===== config.mk =====
export PLATFORM = ihp-sg13g2
export DESIGN_NAME = fb_pixel_writer_flat
export DESIGN_NICKNAME = d
export VERILOG_FILES = /design/src/rtl/fb_pixel_writer_if.sv /design/src/rtl/fb_pixel_writer.sv /design/src/flat_wrapper.sv
export SDC_FILE = /design/constraint.sdc
export NUM_CORES = 1
export LEC_CHECK = 0
export ABC_CLOCK_PERIOD_IN_PS = 1500
export BUFFER_PORTS_ARGS = -buffer_cell sg13g2_buf_2
export CAP_MARGIN = 20
export CORE_ASPECT_RATIO = 2
export CORE_MARGIN = 20
export CORE_UTILIZATION = 57
export DETAILED_ROUTE_END_ITERATION = 8
export GPL_TIMING_DRIVEN = 1
export MAX_ROUTING_LAYER = Metal4
export PLACE_DENSITY_LB_ADDON = 0.12
export SLEW_MARGIN = 20
export SYNTH_ARGS = -nofsm -noshare
export SYNTH_HDL_FRONTEND = slang
export SYNTH_SLANG_ARGS = --single-unit

===== constraint.sdc =====
create_clock -name clk_25 -period 1.5 [get_ports clk_25]
set_input_delay 0.3 -clock clk_25 [delete_from_list [all_inputs] [get_ports clk_25]]
set_output_delay 0.3 -clock clk_25 [all_outputs]
set_load 0.01 [all_outputs]

===== src/rtl/fb_pixel_writer_if.sv =====
// rtl/fb_pixel_writer_if.sv - pixel stream and frame-buffer RAM write port bundle
// Purpose: groups the pixel stream handshake and the RAM write port of fb_pixel_writer.
// Signals:
//   s_valid, s_ready, s_data, s_sof   raster-ordered pixel stream
//   mem_busy                          RAM arbiter stall for this cycle
//   wr_en, wr_addr, wr_data           RAM write port
// Modports: slave = the pixel writer, master = its environment (source and RAM).
interface fb_pixel_writer_if #(
    parameter int ADDR_W = 19,
    parameter int DATA_W = 8
);
    logic              s_valid;
    logic              s_ready;
    logic [DATA_W-1:0] s_data;
    logic              s_sof;
    logic              mem_busy;
    logic              wr_en;
    logic [ADDR_W-1:0] wr_addr;
    logic [DATA_W-1:0] wr_data;

    modport master (
        output s_valid, s_data, s_sof, mem_busy,
        input  s_ready, wr_en, wr_addr, wr_data
    );

    modport slave (
        input  s_valid, s_data, s_sof, mem_busy,
        output s_ready, wr_en, wr_addr, wr_data
    );
endinterface


===== src/rtl/fb_pixel_writer.sv =====
// rtl/fb_pixel_writer.sv - frame buffer write side, raster stream to linear RAM addresses
// Purpose: stores a raster-ordered grayscale pixel stream into the frame buffer at
//   y*H_ACTIVE+x, generating the address incrementally, and flags frame completion.
// Ports:
//   clk_25      pixel clock
//   n_rst       asynchronous active-low reset
//   px          fb_pixel_writer_if.slave (stream in, RAM write port out)
//   frame_done  1-cycle pulse with the write of the last pixel of a frame
//   sof_error   1-cycle pulse with the write of a start-of-frame beat that arrived mid-frame
//   busy        high while a frame is in progress (registered, one cycle behind the state)
module fb_pixel_writer #(
    parameter int H_ACTIVE = 640,
    parameter int V_ACTIVE = 480,
    parameter int ADDR_W   = 19,
    parameter int DATA_W   = 8
) (
    input  logic                clk_25,
    input  logic                n_rst,
    fb_pixel_writer_if.slave    px,
    output logic                frame_done,
    output logic                sof_error,
    output logic                busy
);
    typedef enum logic {IDLE, WRITE} state_t;

    localparam logic [9:0] X_LAST = 10'(H_ACTIVE - 1);
    localparam logic [9:0] Y_LAST = 10'(V_ACTIVE - 1);

    state_t            state, state_n;
    logic [9:0]        x, x_n;
    logic [9:0]        y, y_n;
    logic [ADDR_W-1:0] addr_cnt, addr_n;
    logic              wr_en_n;
    logic [ADDR_W-1:0] wr_addr_n;
    logic [DATA_W-1:0] wr_data_n;
    logic              frame_done_n;
    logic              sof_error_n;
    logic              accept;

    // The stall comes straight from the arbiter, so readiness never depends on state.
    assign px.s_ready = !px.mem_busy;
    assign accept     = px.s_valid && !px.mem_busy;

    always_ff @(posedge clk_25 or negedge n_rst) begin
        if (!n_rst) begin
            state      <= IDLE;
            x          <= '0;
            y          <= '0;
            addr_cnt   <= '0;
            px.wr_en   <= 1'b0;
            px.wr_addr <= '0;
            px.wr_data <= '0;
            frame_done <= 1'b0;
            sof_error  <= 1'b0;
            busy       <= 1'b0;
        end else begin
            state      <= state_n;
            x          <= x_n;
            y          <= y_n;
            addr_cnt   <= addr_n;
            px.wr_en   <= wr_en_n;
            px.wr_addr <= wr_addr_n;
            px.wr_data <= wr_data_n;
            frame_done <= frame_done_n;
            sof_error  <= sof_error_n;
            busy       <= (state == WRITE);
        end
    end

    always_comb begin
        state_n      = state;
        x_n          = x;
        y_n          = y;
        addr_n       = addr_cnt;
        wr_en_n      = 1'b0;
        wr_addr_n    = px.wr_addr;
        wr_data_n    = px.wr_data;
        frame_done_n = 1'b0;
        sof_error_n  = 1'b0;

        if (accept) begin
            if (px.s_sof) begin
                // Start of frame wins over everything, including the final-pixel position.
                sof_error_n = (state == WRITE);
                wr_en_n     = 1'b1;
                wr_addr_n   = '0;
                wr_data_n   = px.s_data;
                x_n         = 10'd1;
                y_n         = '0;
                addr_n      = ADDR_W'(1);
                state_n     = WRITE;
            end else if (state == WRITE) begin
                wr_en_n   = 1'b1;
                wr_addr_n = addr_cnt;
                wr_data_n = px.s_data;
                if (x == X_LAST && y == Y_LAST) begin
                    frame_done_n = 1'b1;
                    x_n          = '0;
                    y_n          = '0;
                    addr_n       = '0;
                    state_n      = IDLE;
                end else begin
                    if (x == X_LAST) begin
                        x_n = '0;
                        y_n = y + 10'd1;
                    end else begin
                        x_n = x + 10'd1;
                    end
                    addr_n = addr_cnt + ADDR_W'(1);
                end
            end
            // Beats without a start-of-frame while idle are dropped on purpose.
        end
    end
endmodule


===== src/flat_wrapper.sv =====
// flat-port wrapper written by rule: the top's interface ports become plain ports
module fb_pixel_writer_flat 
#(
    parameter int H_ACTIVE = 640,
    parameter int V_ACTIVE = 480,
    parameter int ADDR_W   = 19,
    parameter int DATA_W   = 8
)
  (clk_25, n_rst, frame_done, sof_error, busy, px_s_valid, px_s_data, px_s_sof, px_mem_busy, px_s_ready, px_wr_en, px_wr_addr, px_wr_data);
  fb_pixel_writer_if #(.ADDR_W(ADDR_W), .DATA_W(DATA_W)) px_i ();
  input  logic clk_25;
  input  logic n_rst;
  output logic frame_done;
  output logic sof_error;
  output logic busy;
  input wire logic [$bits(px_i.s_valid)-1:0] px_s_valid;
  input wire logic [$bits(px_i.s_data)-1:0] px_s_data;
  input wire logic [$bits(px_i.s_sof)-1:0] px_s_sof;
  input wire logic [$bits(px_i.mem_busy)-1:0] px_mem_busy;
  output wire logic [$bits(px_i.s_ready)-1:0] px_s_ready;
  output wire logic [$bits(px_i.wr_en)-1:0] px_wr_en;
  output wire logic [$bits(px_i.wr_addr)-1:0] px_wr_addr;
  output wire logic [$bits(px_i.wr_data)-1:0] px_wr_data;
  assign px_i.s_valid = px_s_valid;
  assign px_i.s_data = px_s_data;
  assign px_i.s_sof = px_s_sof;
  assign px_i.mem_busy = px_mem_busy;
  assign px_s_ready = px_i.s_ready;
  assign px_wr_en = px_i.wr_en;
  assign px_wr_addr = px_i.wr_addr;
  assign px_wr_data = px_i.wr_data;
  fb_pixel_writer #(.H_ACTIVE(H_ACTIVE), .V_ACTIVE(V_ACTIVE), .ADDR_W(ADDR_W), .DATA_W(DATA_W)) u_core (.clk_25(clk_25), .n_rst(n_rst), .px(px_i), .frame_done(frame_done), .sof_error(sof_error), .busy(busy));
endmodule

Word level (Yosys, flattened, before mapping). Cells that the tools add are included.

Register bits: 71. Latch bits: 0. RAM bits: 0. Memory bits (read-only): 0. Input bits: 13. Output and inout bits: 32. Memories kept: 0.

$add $sub $neg: 3. Multipliers: 0. Divide/modulo/power cells: 0. $lt $le $gt $ge: 0. Equal/unequal tests: 2. Shift-type cells: 0. Muxes and demuxes: 27. Bitwise operators: 0. Reduce and logical (&&, ||, !) cells: 7.

Operators with widths (count): two-way mux 19 bit (5); two-way mux 10 bit (8); adder 10 x 1 -> 10 bit, second input constant (2); adder 19 x 1 -> 19 bit, second input constant (1); two-way mux 8 bit (2); two-way mux 1 bit (12); == test 10 bit, second input constant (1); == test 10 x 9 -> 1 bit, second input constant (1); AND reduction 3 bit (1); nonzero test 3 bit (1); logical AND 1 bit (2); AND reduction 2 bit (1); nonzero test 2 bit (1); logical NOT 1 bit (1).

Logic depth before layout (Yosys ltp). Gate-level depths: netlist of run 1.

Depth in word-level cells: 6. Mapped depth: 9. Depth with buffers taken out: 7.

Least setup slack after synthesis of run 1. No wires, ideal clock.

Path kind: in2reg. Start: input px_s_sof. End: register u_core.addr_cnt[14]. Setup time: 0.117 ns. Arrival time: 1.172 ns. Path slack: 0.211 ns. Cell stages on the path: 7. Buffers on the path: 3. Cell sequence: buf_1 > nand3b_1 > a21o_1 > buf_2 > buf_8 > nor4_1 > a21o_1.

Longest elaborated chain between the ends: 2.

Ends and longest elaborated chain: start: declaration (RTL line flat_wrapper.sv:18) `input wire logic [$bits(px_i.s_sof)-1:0] px_s_sof;`; nonzero test 2 bit (no source line); AND reduction 2 bit (no source line); end signal: assignment (RTL line fb_pixel_writer.sv:60) `addr_cnt <= addr_n;`; end: declaration (RTL line fb_pixel_writer.sv:32) `logic [ADDR_W-1:0] addr_cnt, addr_n;`.

Parallel ways exist; a longest one is shown, timed or not. A chain may end at the register's enable or synchronous reset.

Worst setup path in the final report of run 1.
Start: register u_core.x[3]. End: register u_core.addr_cnt[5].

Longest elaborated chain between the ends: 5.

Ends and longest elaborated chain: start: declaration (RTL line fb_pixel_writer.sv:30) `logic [9:0] x, x_n;`; start signal: assignment (RTL line fb_pixel_writer.sv:58) `x <= x_n;`; == test 10 bit (RTL line fb_pixel_writer.sv:96) `if (x == X_LAST && y == Y_LAST) begin`; logical AND 1 bit (RTL line fb_pixel_writer.sv:96); two-way mux 19 bit (RTL line fb_pixel_writer.sv:96); two-way mux 19 bit (RTL line fb_pixel_writer.sv:92) `end else if (state == WRITE) begin`; two-way mux 19 bit (RTL line fb_pixel_writer.sv:82) `if (px.s_sof) begin`.

Every way passes these cells. The select of a mux whose other input is x is not followed.

==> flow_metrics.py, run 1 <==
metrics = {
    "logic_synthesis": {
        "ys.warnings.count": 1,
        "ys_seq_area_frac": 0.573,
        "syn_inst": 333,
        "synth_comb_area_leader": "simple AND/OR/NAND/NOR gates",
        "synth_area_per_cell_sq_um": 18.2,
        "ys_types": 33,
        "yosys.area_share.xor_xnor": 0.0239,
        "synth_compound_area_frac": 0.130,
        "muxShareOfSynthArea": 0.0389,
        "synth-simple-area-share": 0.187,
        "syn_nets": 346,
        "syn-cell-area_sq_um": 6070,
        "ys_ff_latch": 71,
    },
    "power_and_ir_drop": {
        "p_int_mw": 4.52,
        "seqPwrFrac": 0.518,
        "ir_worst_vdd_uv": 4370,
        "power_density_nw_per_um2": 718,
        "pwr-share-clk": 0.415,
        "p_sw_uw": 915,
        "power_frac_comb": 0.067,
        "switching_share": 0.168,
        "p_leak_nw": 216,
    },
    "setup_path": {
        "crit_fanout": 8,
        "path_cells": "nand4_1 -> nor4_2 -> a21o_2 -> buf_1 -> o21ai_1 -> mux2_1",
        "slowest_delay_ns": 0.26,
        "critPathLaunchType": "flip-flop",
        "critPathArrivalTime_ns": 1.52,
        "path_class": "flip-flop to flip-flop",
        "r2r_slack_ns": 0.16,
        "cp.required_ns": 1.67,
        "cp-end-kind": "flip-flop",
        "slowest_stage": "nor4_2",
    },
    "timing": {
        "fmax_ghz": 0.744,
        "slew_violations": 0,
        "drv_fanout": 1,
        "hold_ws_ns": 0.205,
        "fin_crit_ns": 1.34,
        "slew-limit-headroom": 0.901,
        "skew_ns": 0.00930,
        "setup_viol": 0,
        "final.period_utilization": 0.896,
        "rsz0062_at_grt": "false",
        "tightest_slew_ns": 0.248,
        "hold_viol": 0,
        "setup_tns_ns": 0,
    },
    "status": {
        "status": "finished, violations left",
        "violations": "fanout limit",
    },
    "final_layout": {
        "drive_gt1_frac": 0.181,
        "fin_util": 0.747,
        "syn_to_final_growth_pct": 24.7,
        "nets": 447,
        "antenna_cells": 0,
    },
    "die": {
        "rows": 37,
        "die_w_um": 113,
        "tap_cells": 0,
        "dieArea_sq_um": 21000,
        "start_util": 0.599,
        "coreArea_sq_um": 10100,
        "die_y_um": 186,
        "io_pins": 45,
    },
    "clocking": {
        "cts_max_path_buffers": 2,
        "clk-insertion-delay-late_ns": 0.29,
        "clk_pin_slew_ns": 0.03,
        "cts_sinks": 71,
        "cts_htree_levels": 4,
        "cts_setup_buffers": 0,
        "cts_root_buf": "buf_8",
        "cts_made_buffers": 17,
        "tritoncts": "done",
    },
    "route": {
        "first_pass_iters": 4,
        "post_drt_via_cell_ratio": 6.25,
        "drt_iter0_drc": 165,
        "drt_wl_total_mm": 11.4,
        "vias": 2756,
        "wire_per_inst_um": 25.9,
        "drc": 0,
        "ant_nets": 0,
    },
    "place": {
        "dp_hpwl_mm": 8.82,
        "port_buffers": 44,
        "place_congestion": 0.564,
    },
    "global_routing": {
        "antenna_found_initial": 0,
        "grt_overflow_total": 0,
        "grt_pass1_vias": 2698,
        "grt_usage": 0.112,
        "grt_pass1_wl_mm": 18.3,
        "grt_start_max_net_pins": 17,
    },
    "job": {
        "drv_cap": 0,
    },
    "worst_hold_path": {
        "min_path_type": "primary input to flip-flop",
    },
}
[worst max-delay path: cells and delay by family, from the launching register on]
family | cells | cell delay (ns)
buffers and inverters | 1 | 0.13
AND/OR/NAND/NOR | 2 | 0.45
multiplexers | 1 | 0.12
flip-flops | 1 | 0.21
AO/OA/AOI/OAI | 2 | 0.32
[Yosys cell counts]
cell      count  area, sq um
a21o_1       13          165
a21oi_1      13          118
a21oi_2       2         29.0
a221oi_1      2         29.0
a22oi_1      21          228
and2_1        7         63.5
and3_1        2         25.4
and4_1        1         14.5
buf_1         7         50.8
buf_2         3         27.2
buf_4         1         14.5
buf_8         1         23.6
dfrbpq_1     71         3480
inv_1        32          174
mux2_1       13          236
nand2_1      25          181
nand2b_1      3         27.2
nand3_1      11         99.8
nand3b_1      6         76.2
nand4_1      12          131
nor2_1       22          160
nor2_2        1         10.9
nor2b_1       4         36.3
nor3_1        7         63.5
nor3_2        2         32.7
nor4_1        5         54.4
nor4_2        2         43.5
o21ai_1      24          218
or2_1         4         36.3
or3_1         5         63.5
or4_1         1         14.5
xnor2_1       2         29.0
xor2_1        8          116
[what timing repair did]
action	CTS	global route
resized for setup	0	1
hold buffers	0	0
setup endpoints to repair	0	2
[cell type report]
class                      instances  area (sq um)
sequential                        71          3480
clock inverter                     9          49.0
timing repair buffer              94           813
multi-input combinational        218          2300
fill                             429          2570
inverter                          32           174
clock buffer                      17           749
[path summary, 6_finish.rpt]
kind | from | end | cells after the start
worst max-delay path | u_core.x[3]$_DFFE_PN0P_ | u_core.addr_cnt[5]$_DFFE_PN0P_ | 6
worst min-delay path | px_s_data[4] | u_core.px.wr_data[4]$_DFFE_PN0P_ | 2
worst max register to register | u_core.x[3]$_DFFE_PN0P_ | u_core.addr_cnt[5]$_DFFE_PN0P_ | 6
worst min register to register | u_core.state$_DFFE_PN0P_ | u_core.busy$_DFF_PN0_ | 0
max in group asynchronous | n_rst | u_core.px.wr_addr[7]$_DFFE_PN0P_ | 3
min in group asynchronous | n_rst | u_core.px.wr_addr[11]$_DFFE_PN0P_ | 1
[power by group through the flow]
stage | registers, mW | clock network [mW] | logic [mW]
global placement | 2.83 | 0 | 0.357
floorplan | 2.84 | 0 | 0.167
global route | 2.82 | 2.36 | 0.408
CTS | 2.81 | 2.28 | 0.370
detailed placement | 2.83 | 0 | 0.365
finish | 2.81 | 2.25 | 0.365
[per-stage QoR]
stage / instances / worst slack [ns] / total power, mW / cell area, sq um
6_report: 441 / 0.156 / 5.43 / 7570
5_1_grt: 441 / 0.0493 / 5.59 / 7570
3_5_place_dp: 415 / 0.0939 / 3.20 / 6770
4_1_cts: 441 / 0.0902 / 5.46 / 7570
2_1_floorplan: 333 / 0.211 / 3.01 / 6070
3_3_place_gp: 415 / 0.122 / 3.19 / 6770
[flip-flops by register name, indices dropped and copies added, names as in the netlist]
register	count
u_core.px.wr_data	8
u_core.x	10
u_core.sof_error	1
u_core.y	10
u_core.px.wr_en	1
u_core.state	1
u_core.frame_done	1
u_core.addr_cnt	19
u_core.px.wr_addr	19
u_core.busy	1
[logic make-up (layout without fill, tap and decap cells)]
| family | count (synthesis) | in the layout |
|---|---|---|
| and+or+nand+nor | 120 | 120 |
| buffers and inverters | 44 | 152 |
| xor gates and xnor gates | 10 | 10 |
| muxes | 13 | 13 |
| AOI/OAI and AO/OA | 75 | 75 |
| DFF | 71 | 71 |
[cell usage in the layout, fill, tap and decap left out, drive strengths merged]
cell type	netlist	routed
and3	2	2
dfrbpq	71	71
nor3	9	9
o21ai	24	24
nand3b	6	6
a22oi	21	21
or4	1	1
and2	7	7
nand2b	3	3
nand3	11	11
a21oi	15	15
and4	1	1
nor2b	4	4
nand4	12	12
or3	5	5
nand2	25	25
or2	4	4
buf	12	111
xnor2	2	2
a221oi	2	2
mux2	13	13
xor2	8	8
inv	32	41
a21o	13	13
nor2	23	23
nor4	7	7
[routing by layer]
layer	share of wire	global-route usage	routed length [um]
Metal5	0	-	0
Metal2	0.64	0.255	7360
Metal4	0.025	0	285
Metal3	0.33	0.0894	3790
No activity file was read; power rests on OpenSTA's default activity.
==> inputs of run 2 (changes only) <==
--- a/config.mk
+++ b/config.mk
@@ -7,14 +7,15 @@
 export LEC_CHECK = 0
 export ABC_CLOCK_PERIOD_IN_PS = 1500
 export BUFFER_PORTS_ARGS = -buffer_cell sg13g2_buf_2
-export CAP_MARGIN = 20
-export CORE_ASPECT_RATIO = 2
+export CAP_MARGIN = 40
+export CORE_ASPECT_RATIO = 0.5
 export CORE_MARGIN = 20
 export CORE_UTILIZATION = 57
 export DETAILED_ROUTE_END_ITERATION = 8
 export GPL_TIMING_DRIVEN = 1
 export MAX_ROUTING_LAYER = Metal4
 export PLACE_DENSITY_LB_ADDON = 0.12
+export RECOVER_POWER = 25
 export SLEW_MARGIN = 20
 export SYNTH_ARGS = -nofsm -noshare
 export SYNTH_HDL_FRONTEND = slang
==> run 2 against run 1 <==
  * The flow still finishes with violations (fanout limit)
  * Count of clock-buffer cells in the layout unchanged
  * Sequential power about the same
  * Combinational power down 8.8%
  * Worst setup slack worse by 0.020 ns
  * Design area down 1.1%
  * Non-clock buffer count down 6
  * Register-to-register slack worse by 0.02 ns
  * Global-route usage down 0.94 points
  * Fmax down 1.4%
  * Core utilization up 0.96 points
  * Cell count down 1.4%
  * First-iteration DRC count down 1.2%
  * Critical endpoint is now u_core.addr_cnt[18]$_DFFE_PN0P_
  * Largest power group unchanged
  * Highest routed layer unchanged
==> flow_metrics.py, run 2 (synthesis results as in run 1) <==
metrics = {
    "setup_path": {
        "critPathArrivalTime_ns": 1.52,
        "cp.required_ns": 1.66,
        "r2r_slack_ns": 0.14,
        "crit_path_frequent_cell": "nand4_1",
        "critPathLaunchType": "flip-flop",
        "slowest_delay_ns": 0.26,
        "slowest_stage": "dfrbpq_1",
        "crit_fanout": 8,
        "cp-end-kind": "flip-flop",
        "path_class": "flip-flop to flip-flop",
        "path_cells": "nand4_1 -> buf_1 -> nor4_2 -> nand4_1 -> xor2_1 -> o21ai_1",
    },
    "clocking": {
        "clk-insertion-delay-late_ns": 0.29,
        "cts_htree_levels": 4,
        "cts_repair_resize_count": 0,
        "cts_sinks": 71,
        "hold_buffers": 0,
        "tritoncts": "done",
        "cts_root_buf": "buf_8",
        "cts_max_path_buffers": 2,
        "cts_setup_buffers": 0,
        "clk_pin_slew_ns": 0.03,
        "cts_made_buffers": 17,
    },
    "status": {
        "status": "finished, violations left",
        "violations": "fanout limit",
    },
    "final_layout": {
        "syn_to_final_growth_pct": 23.3,
        "final_cell_mix": "71 x dfrbpq_1, 50 x buf_2, 41 x inv_1, 38 x buf_1, 25 x nand2_1",
        "antenna_cells": 0,
        "final_common_cell": "dfrbpq_1",
        "fin_area_sq_um": 7480,
        "reg_top3": "u_core.addr_cnt: 19 flops, u_core.px.wr_addr: 19 flops",
        "nets": 441,
        "nFillCells": 395,
        "drive_gt1_frac": 0.170,
    },
    "timing": {
        "slew_violations": 0,
        "slew-limit-headroom": 0.896,
        "rsz0062_at_grt": "false",
        "setup_tns_ns": 0,
        "skew_ns": 0.00578,
        "fin_crit_ns": 1.36,
        "drv_fanout": 1,
        "hold_viol": 0,
        "setup_viol": 0,
        "final.period_utilization": 0.909,
        "fmax_ghz": 0.733,
        "tightest_slew_ns": 0.260,
    },
    "place": {
        "port_buffers": 44,
        "placed_area_sq_um": 6700,
        "place_congestion": 0.563,
        "dp_hpwl_mm": 8.13,
    },
    "die": {
        "tap_cells": 0,
        "die_w_um": 186,
        "rows": 18,
        "start_util": 0.613,
        "coreArea_sq_um": 9900,
        "dieArea_sq_um": 21000,
        "die_y_um": 113,
        "io_pins": 45,
    },
    "route": {
        "wire_per_inst_um": 25.3,
        "ant_nets": 0,
        "drc": 0,
        "vias": 2753,
        "drt_wl_total_mm": 11.0,
        "first_pass_iters": 4,
        "drt_iter0_drc": 163,
        "post_drt_via_cell_ratio": 6.33,
    },
    "global_routing": {
        "grt_usage": 0.103,
        "grt_pass1_wl_mm": 18.0,
        "grt_overflow_total": 0,
        "grt_pass1_vias": 2849,
        "antenna_found_initial": 0,
        "grt_start_max_net_pins": 17,
    },
    "power_and_ir_drop": {
        "power_density_nw_per_um2": 725,
        "p_leak_nw": 209,
        "ir_worst_vdd_uv": 4000,
    },
    "worst_hold_path": {
        "min_path_type": "primary input to flip-flop",
    },
    "job": {
        "drv_cap": 0,
    },
}
run 2: changes by cell type in the layout (fill, tap and decap cells not counted), sizes merged:
cell  delta
buf      -6
run 2: worst max-delay path: cells and delay by family, from the launching register on:
| kind | cells | cell delay (ns) |
|---|---|---|
| AND/OR/NAND/NOR | 3 | 0.59 |
| flip-flops | 1 | 0.26 |
| buffers and inverters | 1 | 0.16 |
| XOR/XNOR | 1 | 0.13 |
| AO/OA/AOI/OAI | 1 | 0.10 |
run 2: stage by stage:
| step | power [mW] | instances | hold WS, ns | utilization | setup WS (ns) |
|---|---|---|---|---|---|
| 6_report | 5.43 | 435 | 0.200 | 0.756 | 0.136 |
| 5_1_grt | 5.58 | 435 | 0.176 | 0.756 | 0.0114 |
| 4_1_cts | 5.46 | 435 | 0.188 | 0.758 | 0.130 |
| 3_5_place_dp | 3.18 | 409 | 0.239 | 0.677 | 0.134 |
| 3_3_place_gp | 3.16 | 409 | 0.237 | 0.677 | 0.187 |
| 2_1_floorplan | 3.01 | 333 | 0.223 | - | 0.211 |
run 2: area by class of cell:
class                      instances  area [sq um]  area share
clock buffer                      17           749       0.100
clock inverter                     9          49.0     0.00655
inverter                          32           174      0.0233
multi-input combinational        218          2300       0.308
sequential                        71          3480       0.465
timing repair buffer              88           729      0.0975
run 2: final timing paths:
check                                          startpoint                                to  depth (start not counted)
max                        u_core.addr_cnt[1]$_DFFE_PN0P_   u_core.addr_cnt[18]$_DFFE_PN0P_                          6
min                                          px_s_data[2]  u_core.px.wr_data[2]$_DFFE_PN0P_                          2
max reg2reg                u_core.addr_cnt[1]$_DFFE_PN0P_   u_core.addr_cnt[18]$_DFFE_PN0P_                          6
min reg2reg                      u_core.state$_DFFE_PN0P_             u_core.busy$_DFF_PN0_                          0
max in group asynchronous                           n_rst    u_core.addr_cnt[7]$_DFFE_PN0P_                          3
min in group asynchronous                           n_rst   u_core.addr_cnt[13]$_DFFE_PN0P_                          1
run 2: layer usage:
metal   part of all wire  wire, um  global-route usage  vias to the layer above
Metal5                 0         0                   -                        -
Metal4             0.022       245                   0                        0
Metal3              0.44      4790               0.116                       54
Metal2              0.54      5960               0.190                     1279
Metal1                 -         -                   -                     1420
run 2: power by group:
group	switching, mW	total, mW	internal [mW]
logic	0.186	0.333	0.147
registers	0.0784	2.83	2.75
clock network	0.657	2.27	1.61
total	0.922	5.43	4.51
==> inputs of run 3 (changes only) <==
--- a/config.mk
+++ b/config.mk
@@ -5,6 +5,7 @@
 export SDC_FILE = /design/constraint.sdc
 export NUM_CORES = 1
 export LEC_CHECK = 0
+export ABC_AREA = 1
 export ABC_CLOCK_PERIOD_IN_PS = 1500
 export BUFFER_PORTS_ARGS = -buffer_cell sg13g2_buf_2
 export CAP_MARGIN = 40
==> run 3 against run 2 <==
  * Non-clock buffer count grew 23
  * Count of clock-buffer cells in the layout is the same
  * Core utilization grew 2.2 points
  * Synthesized area shrank 3.1%
  * Flip-flop and latch count is the same
  * The flow still finishes with violations (fanout limit)
  * Critical path type unchanged
==> flow_metrics.py, run 3 <==
metrics = {
    "logic_synthesis": {
        "ys_ff_latch": 71,
        "yosys.area_share.xor_xnor": 0.00987,
        "synth.most_common_cell": "dfrbpq_1",
        "ys_top_cells_by_count": "71 x dfrbpq_1, 50 x inv_1, 42 x nand2_1",
        "synth_comb_area_leader": "simple AND/OR/NAND/NOR gates",
        "netlist.area_leader.share": 0.591,
        "syn-cell-area_sq_um": 5880,
        "syn_nets": 361,
        "synth_compound_area_frac": 0.0903,
        "synthFlopType": "dfrbpq_1",
        "syn_inst": 348,
        "synth-simple-area-share": 0.218,
        "synth_area_per_cell_sq_um": 16.9,
        "ys.warnings.count": 1,
        "ys_seq_area_frac": 0.591,
        "ys_types": 25,
        "synthTopCellsByArea": "dfrbpq_1 59%, o21ai_1 6.2%, nand2_1 5.2%, inv_1 4.6%, nor2_1 4.2%",
        "muxShareOfSynthArea": 0.0278,
        "yosysTopAreaCell": "dfrbpq_1",
    },
    "setup_path": {
        "cp-end-kind": "flip-flop",
        "critPathLaunchType": "flip-flop",
        "r2r_slack_ns": 0.08,
        "setup.worst_path.end": "u_core.addr_cnt[18]$_DFFE_PN0P_",
        "startpoint": "u_core.addr_cnt[8]$_DFFE_PN0P_",
        "rr_endpoint": "u_core.addr_cnt[18]$_DFFE_PN0P_",
        "critPathArrivalTime_ns": 1.58,
        "r2r.worst_path.cells": 9,
        "cp.required_ns": 1.66,
        "crit_fanout": 5,
        "path_class": "flip-flop to flip-flop",
        "worst_r2r_startpoint": "u_core.addr_cnt[8]$_DFFE_PN0P_",
    },
    "power_and_ir_drop": {
        "power_density_nw_per_um2": 708,
        "ir_worst_vdd_uv": 5460,
        "p_leak_nw": 197,
        "power_mw": 5.38,
    },
    "timing": {
        "hold_viol": 0,
        "fin_crit_ns": 1.42,
        "slew_violations": 0,
        "slew-limit-headroom": 0.903,
        "fmax_ghz": 0.703,
        "setup_viol": 0,
        "final.period_utilization": 0.948,
        "skew_ns": 0.00722,
        "drv_fanout": 1,
        "tightest_slew_ns": 0.244,
    },
    "final_layout": {
        "final_common_cell": "dfrbpq_1",
        "reg_top3": "u_core.addr_cnt: 19 flops, u_core.px.wr_addr: 19 flops",
        "layoutNonFillerInstCount": 478,
        "nets": 484,
        "drive_gt1_frac": 0.241,
        "antenna_cells": 0,
        "final_cell_mix": "63 x dfrbpq_1, 59 x buf_1, 58 x inv_1, 51 x buf_2",
        "syn_to_final_growth_pct": 29.1,
    },
    "global_routing": {
        "grt_pass1_wl_mm": 17.7,
        "grtUsagemetal2": 0.182,
        "metal3_usage": 0.126,
        "grt_usage": 0.105,
        "grt_start_max_net_pins": 17,
        "busiest_layer": "Metal2",
        "antenna_found_initial": 0,
        "grt_overflow_total": 0,
        "gr-usage-metal4": 0,
        "grt_pass1_vias": 2853,
    },
    "clocking": {
        "cts_root_buf": "buf_8",
        "clk-insertion-delay-late_ns": 0.29,
        "tritoncts": "done",
        "cts_max_path_buffers": 2,
        "cts_sinks": 71,
        "cts_made_buffers": 17,
        "cts_htree_levels": 4,
        "clk_pin_slew_ns": 0.03,
    },
    "die": {
        "start_util": 0.603,
        "dieArea_sq_um": 20500,
        "io_pins": 45,
        "die_w_um": 184,
        "die_y_um": 112,
        "rows": 18,
        "coreArea_sq_um": 9770,
        "tap_cells": 0,
    },
    "route": {
        "drt_wl_total_mm": 11.1,
        "vias": 2751,
        "first_pass_iters": 4,
        "wire_per_inst_um": 23.2,
        "wl_metal3_mm": 5.11,
        "wl_metal4_um": 246,
        "ant_nets": 0,
        "drt-metal2-wl_mm": 5.71,
        "post_drt_via_cell_ratio": 5.76,
        "drt_iter0_drc": 166,
        "drc": 0,
    },
    "place": {
        "placed_cells": 423,
        "place_congestion": 0.623,
        "dp_hpwl_mm": 8.03,
        "port_buffers": 44,
    },
    "status": {
        "violations": "fanout limit",
        "status": "finished, violations left",
    },
    "job": {
        "drv_cap": 0,
    },
    "worst_hold_path": {
        "min_path_type": "primary input to flip-flop",
    },
}
## run 3: worst max-delay path, stage by stage (launching register included)
cell	delay [ns]
dfrbpq_2	0.20
nand2_1	0.07
nor2_2	0.07
nand3_1	0.14
nor3_2	0.17
nand4_1	0.17
nor3_2	0.21
nand3_1	0.12
nand2b_1	0.06
nor2b_1	0.09
## run 3: metrics by stage
stage / util / setup slack, ns / area, sq um / hold slack [ns] / TNS (ns)
2_1_floorplan: - / 0.150 / 5880 / 0.193 / 0
3_3_place_gp: 0.671 / 0.0988 / 6550 / 0.201 / 0
3_5_place_dp: 0.671 / -0.0336 / 6550 / 0.209 / -0.0524
4_1_cts: 0.767 / 0.0182 / 7490 / 0.183 / 0
5_1_grt: 0.778 / -0.0273 / 7600 / 0.183 / -0.0387
6_report: 0.778 / 0.0778 / 7600 / 0.204 / 0
## run 3: layout make-up
type                            count  area [sq um]
Sequential cell                    71          3490
Fill cell                         387          2170
Multi-Input combinational cell    215          2070
Timing Repair Buffer              111           914
Clock buffer                       17           749
Inverter                           55           321
Clock inverter                      9          49.0
## run 3: cell families after synthesis
kind of cell | count (synthesis)
xor+xnor | 4
flops | 71
simple gates | 146
buf+inv | 62
mux | 9
compound gates | 56
## run 3: where the power goes
part           switching, mW  internal, mW  total, mW
clock                  0.648          1.61       2.26
sequential            0.0482          2.74       2.79
combinational          0.192         0.143      0.336
## run 3: worst min-delay path by stage
stage                              from                                to  slack, ns  cells after the start
2_1_floorplan  u_core.state$_DFFE_PN0P_             u_core.busy$_DFF_PN0_       0.19                      0
3_3_place_gp   u_core.state$_DFFE_PN0P_             u_core.busy$_DFF_PN0_       0.20                      0
3_5_place_dp   u_core.state$_DFFE_PN0P_             u_core.busy$_DFF_PN0_       0.21                      0
4_1_cts                    px_s_data[2]  u_core.px.wr_data[2]$_DFFE_PN0P_       0.18                      2
5_1_grt                    px_s_data[1]  u_core.px.wr_data[1]$_DFFE_PN0P_       0.18                      2
6_report                   px_s_data[2]  u_core.px.wr_data[2]$_DFFE_PN0P_       0.20                      2
## run 3: what timing repair did
action / 4_1_cts / 5_1_grt
endpoints found under the setup margin: 13 / 23
gates cloned: 0 / 0
hold buffers: 0 / 0
setup buffers: 18 / 13
pin swaps: 6 / 11
gates resized for setup: 4 / 16
## run 3: per-layer routing
metal	vias up	part of all wire
Metal2	1262	0.52
Metal3	54	0.46
Metal5	-	0
Metal4	0	0.022
Metal1	1435	-
